$ cat config.mk
export PLATFORM = ihp-sg13g2
export DESIGN_NAME = output_drain
export DESIGN_NICKNAME = d
export VERILOG_FILES = /design/src/rtl/output_drain.sv
export SDC_FILE = /design/constraint.sdc
export NUM_CORES = 2
export LEC_CHECK = 0
export BUFFER_PORTS_ARGS = -buffer_cell sg13g2_buf_2
export CAP_MARGIN = 40
export CORE_UTILIZATION = 65
export CTS_BUF_LIST = sg13g2_buf_4 sg13g2_buf_8
export DETAILED_ROUTE_END_ITERATION = 10
export PLACE_DENSITY = 0.86
export SLEW_MARGIN = 20
export SYNTH_ARGS = -nofsm -noshare
export SYNTH_HDL_FRONTEND = slang
export SYNTH_SLANG_ARGS = --single-unit
export TNS_END_PERCENT = 5
$ cat constraint.sdc
create_clock -name clk -period 4.6 [get_ports clk]
set_input_delay 0.46 -clock clk [delete_from_list [all_inputs] [get_ports clk]]
set_output_delay 0.46 -clock clk [all_outputs]
set_load 0.01 [all_outputs]
$ cat src/rtl/output_drain.sv
// Output drain: buffers tagged samples from the conv controller
// and drains them over a valid/ready result interface.
module output_drain #(
  parameter int DATA_WIDTH         = 32,
  parameter int FIFO_DEPTH         = 16,
  parameter int PIPE_SLACK         = 6,
  parameter int FEATURE_MAP_WIDTH  = 1024,
  parameter int FEATURE_MAP_HEIGHT = 1024,
  parameter int OUTPUT_NB_CHANNELS = 64
) (
  input  logic                  clk,
  input  logic                  rst_in,
  input  logic                  start,
  input  logic                  output_valid,
  input  logic [DATA_WIDTH-1:0] output_data,
  input  logic [31:0]           output_x,
  input  logic [31:0]           output_y,
  input  logic [31:0]           output_ch,
  output logic                  out_valid,
  input  logic                  out_ready,
  output logic [DATA_WIDTH-1:0] out_data,
  output logic [31:0]           out_x,
  output logic [31:0]           out_y,
  output logic [31:0]           out_ch,
  output logic                  stall_req,
  output logic                  busy,
  output logic                  layer_done,
  output logic                  overflow_err,
  output logic                  stray_err,
  output logic [31:0]           out_count
);

  localparam int AW = $clog2(FIFO_DEPTH);
  localparam logic [31:0] TOTAL = 32'(FEATURE_MAP_WIDTH
    * FEATURE_MAP_HEIGHT * OUTPUT_NB_CHANNELS);
  localparam logic [AW:0] STALL_TH =
    (AW+1)'(FIFO_DEPTH - PIPE_SLACK);

  typedef enum logic [1:0] {
    IDLE, RUN, FLUSH, DONE
  } state_e;

  typedef struct packed {
    logic [DATA_WIDTH-1:0] data;
    logic [31:0]           x;
    logic [31:0]           y;
    logic [31:0]           ch;
  } entry_t;

  state_e      state_q, state_d;
  logic [AW:0] wr_q, wr_d;
  logic [AW:0] rd_q, rd_d;
  logic [AW:0] occ;
  logic [31:0] acc_q, acc_d;
  logic [31:0] cnt_q, cnt_d;
  logic        ovf_q, ovf_d;
  logic        stray_q, stray_d;

  entry_t mem_q [FIFO_DEPTH];
  entry_t head;
  entry_t wr_entry;

  logic empty, full;
  logic pop, push_try, push, drop;

  // Occupancy, flags and the combinational head read.
  always_comb begin
    occ      = wr_q - rd_q;
    empty    = (wr_q == rd_q);
    full     = (wr_q[AW-1:0] == rd_q[AW-1:0])
            && (wr_q[AW] != rd_q[AW]);
    pop      = !empty && out_ready;
    push_try = (state_q == RUN) && output_valid;
    push     = push_try && (!full || pop);
    drop     = push_try && full && !pop;
    head     = mem_q[rd_q[AW-1:0]];
    wr_entry = '{data: output_data, x: output_x,
                 y: output_y, ch: output_ch};
  end

  // Layer FSM, counters and sticky error flags.
  always_comb begin
    state_d = state_q;
    wr_d    = push ? wr_q + 1'b1 : wr_q;
    rd_d    = pop ? rd_q + 1'b1 : rd_q;
    acc_d   = acc_q;
    cnt_d   = pop ? cnt_q + 32'd1 : cnt_q;
    ovf_d   = ovf_q | drop;
    stray_d = stray_q
            | (output_valid && (state_q != RUN));
    unique case (state_q)
      IDLE: begin
        if (start) begin
          state_d = RUN;
          acc_d   = '0;
          cnt_d   = '0;
          ovf_d   = 1'b0;
          stray_d = 1'b0;
        end
      end
      RUN: begin
        if (push_try) begin
          acc_d = acc_q + 32'd1;
          if (acc_q + 32'd1 == TOTAL) state_d = FLUSH;
        end
      end
      FLUSH: begin
        if (empty && !pop) state_d = DONE;
      end
      DONE: begin
        state_d = IDLE;
      end
      default: state_d = IDLE;
    endcase
  end

  // State and control registers with synchronous reset.
  always_ff @(posedge clk) begin
    if (rst_in) begin
      state_q <= IDLE;
      wr_q    <= '0;
      rd_q    <= '0;
      acc_q   <= '0;
      cnt_q   <= '0;
      ovf_q   <= 1'b0;
      stray_q <= 1'b0;
    end else begin
      state_q <= state_d;
      wr_q    <= wr_d;
      rd_q    <= rd_d;
      acc_q   <= acc_d;
      cnt_q   <= cnt_d;
      ovf_q   <= ovf_d;
      stray_q <= stray_d;
    end
  end

  // FIFO storage; contents are qualified by the pointers.
  always_ff @(posedge clk) begin
    if (push) mem_q[wr_q[AW-1:0]] <= wr_entry;
  end

  assign out_valid    = !empty;
  assign out_data     = empty ? '0 : head.data;
  assign out_x        = empty ? '0 : head.x;
  assign out_y        = empty ? '0 : head.y;
  assign out_ch       = empty ? '0 : head.ch;
  assign stall_req    = (occ >= STALL_TH);
  assign busy         = (state_q != IDLE);
  assign layer_done   = (state_q == DONE);
  assign overflow_err = ovf_q;
  assign stray_err    = stray_q;
  assign out_count    = cnt_q;

endmodule

==> flow_metrics.env <==
export IMPL_fmax_mhz=309
export IMPL_drive_above_1_share_pct=8.31
export IMPL_fin_cells=9107
export IMPL_antenna_cells=0
export IMPL_placed_cells=8725
export IMPL_seq_power_share_pct=66.0
export IMPL_h_tree_depth=6
export IMPL_nNetsFinal=9208
export IMPL_finalSetupTns_ps=0
export IMPL_yosys_warnings=1
export IMPL_tapCellCount=0
export IMPL_post_cts_resized=0
export IMPL_synth_seq_cells=2130
export IMPL_drtAntennaViolNets=0
export IMPL_cp_start_kind="register"
export IMPL_synth_area_leaders="dfrbpq_1 56%, mux2_1 20%, mux4_1 13%"
export IMPL_tightest_slew_ps=859
export IMPL_cts_sinks=2130
export IMPL_critical_path_peak_fanout=8
export IMPL_fill_cells=10600
export IMPL_power_frac_clock_pct=27.2
export IMPL_clkLatencyLatePin_ps=510
export IMPL_path_clk_slew_ps=30
export IMPL_cts_buffers=348
export IMPL_peakVddDrop_mv=3.98
export IMPL_grt_pass1_wl_um=483000
export IMPL_outcome="finished with violations"
export IMPL_leakagePower_uw=6.19
export IMPL_relSlewSlack_pct=65.7
export IMPL_drt_iter0_drc=2448
export IMPL_seq_area_sq_um=104000
export IMPL_grt_max_degree=17
export IMPL_vias=55700
export IMPL_p_per_area_nw_per_um2=194
export IMPL_syn_area_sq_um=185000
export IMPL_drv_fanout=1
export IMPL_violations="max-fanout violations"
export IMPL_drt_pass1_iterations=5
export IMPL_start_util_pct=65.6
export IMPL_post_cts_repair_setup_buffers=0
export IMPL_crit_type="reg -> out"
export IMPL_fin_skew_ps=19.6
export IMPL_multi_input_area_sq_um=67100
export IMPL_chipWidth_um=569
export IMPL_wl_per_cell_um=35.4
export IMPL_num_rows=140
export IMPL_drv_slew=0
export IMPL_cap_violations=0
export IMPL_cts_tree="built"
export IMPL_synth_common_cells="2130 x dfrbpq_1, 2065 x mux2_1, 640 x mux4_1"
export IMPL_gp_congestion=0.476
export IMPL_cts_root_buf="buf_8"
export IMPL_power_switching_uw=6310
export IMPL_arrival_ps=2780
export IMPL_synth_top_area_share_pct=56.4
export IMPL_setup_viol=0
export IMPL_track_usage_pct=12.5
export IMPL_grt_pass1_vias=61400
export IMPL_synth_avg_cell_area_sq_um=29.9
export IMPL_required_ps=4140
export IMPL_wl_um=322000
export IMPL_port_buffer_count=298
export IMPL_post_route_drc_count=0
export IMPL_yosysTopAreaCell="dfrbpq_1"
export IMPL_grt_overflow_total=0
export IMPL_synth_seq_area_share_pct=56.4
export IMPL_boundaryPins=299
export IMPL_yosysUniqueCellTypes=40
export IMPL_dp_hpwl_um=242000
export IMPL_cp_end_kind="output pin"
export IMPL_clock_path_buffers=4
export IMPL_ys_flop_type="dfrbpq_1"
export IMPL_p_int_uw=33500
export IMPL_hold_path_class="in -> reg"
export IMPL_cts_hold_buf=0
export IMPL_netSwitchingFraction_pct=15.9
export IMPL_fin_crit_ps=3240
export IMPL_synth_cells=6192
export IMPL_rsz0062_at_grt="no"
export IMPL_dieArea_sq_um=323000
export IMPL_core_area_sq_um=282000
export IMPL_syn2layout_area_growth_pct=11.0
export IMPL_fin_crit_sh_pct=70.4
export IMPL_vias_per_cell=6.12
export IMPL_die_h_um=569
export IMPL_yosysMostFrequentCell="dfrbpq_1"
export IMPL_p_comb_share_pct=6.9
export IMPL_antenna_found_initial=3
export IMPL_hold_viol_final=0
stage by stage:
stage	total power [uW]	hold slack (ps)	setup slack [ps]	area, sq um	util, %
2_1_floorplan	28400	272	2930	200000	-
3_3_place_gp	29100	288	1690	196000	69.7
3_5_place_dp	29200	292	1610	196000	69.7
4_1_cts	39800	27.2	1220	205000	72.8
5_1_grt	40700	9.08	1060	205000	72.8
6_report	39800	146	1360	205000	72.8
flip-flops by register name, indices dropped and copies added, names as in the netlist, named ones only:
signal,flops
acc_q,32
mem_q,2048
out_count,32
overflow_err,1
rd_q,5
state_q,2
stray_err,1
wr_q,5
power by group through the flow:
stage               clock, uW  sequential [uW]  combinational (uW)
global placement            0            26500                2660
CTS                     10800            26300                2720
finish                  10800            26300                2740
detailed placement          0            26500                2700
floorplan                   0            26400                1980
global route            11500            26300                2970
per-layer routing:
layer | global-route usage (%) | wire length (um) | vias to the layer above | share of wire (%)
Metal1 | - | - | 28900 | -
Metal3 | 20.7 | 145000 | 709 | 45
Metal5 | 0 | 65 | - | 0.020
Metal2 | 30.0 | 172000 | 26100 | 53
Metal4 | 0.191 | 5090 | 12 | 1.6
critical path, cell delays in order (launching register included):
cell	delay [ps]
dfrbpq_1	380
buf_8	180
buf_1	210
buf_1	320
buf_1	370
mux4_1	360
mux4_1	260
and2_1	100
buf_2	80
path summary, 6_finish.rpt:
kind                     startpoint                 endpoint  slack, ps  depth (start not counted)
max                        register                 out_x[4]       1360                          8
min reg2reg  acc_q[11]$_SDFFE_PP0P_   acc_q[11]$_SDFFE_PP0P_        300                          1
min                 output_data[19]  mem_q[0][115]$_DFFE_PP_        150                          2
max reg2reg    rd_q[1]$_SDFFE_PP0P_   mem_q[2][59]$_DFFE_PP_       1800                          9
cells by family after synthesis:
kind of cell | share of synthesized area (%)
flip-flops | 56.4
buffers and inverters | 7.33
AND/OR/NAND/NOR | 2.13
XOR/XNOR | 0.0941
AO/OA/AOI/OAI | 0.622
multiplexers | 33.4
other | 0.00392
area by class of cell:
class	count	area share, %
Clock buffer	381	4.38
Clock inverter	1	0.00883
Inverter	32	0.0848
Multi-Input combinational cell	3247	32.7
Sequential cell	2130	50.8
Tie cell	2130	7.53
Timing Repair Buffer	1186	4.53
cell usage in the layout (no fill, tap or decap), types with 10 or more instances in the layout:
cell type / count
nand3_1: 40
or3_1: 20
nor3_1: 18
nand3b_1: 11
o21ai_1: 66
nor2_1: 54
nand4_1: 25
nand2_1: 33
xnor2_1: 10
a21oi_1: 47
buf_8: 384
buf_1: 832
inv_1: 32
and2_1: 150
dfrbpq_1: 2130
mux2_1: 2065
mux4_1: 640
tiehi: 2130
buf_2: 349
(Power assumes the default switching activity.)
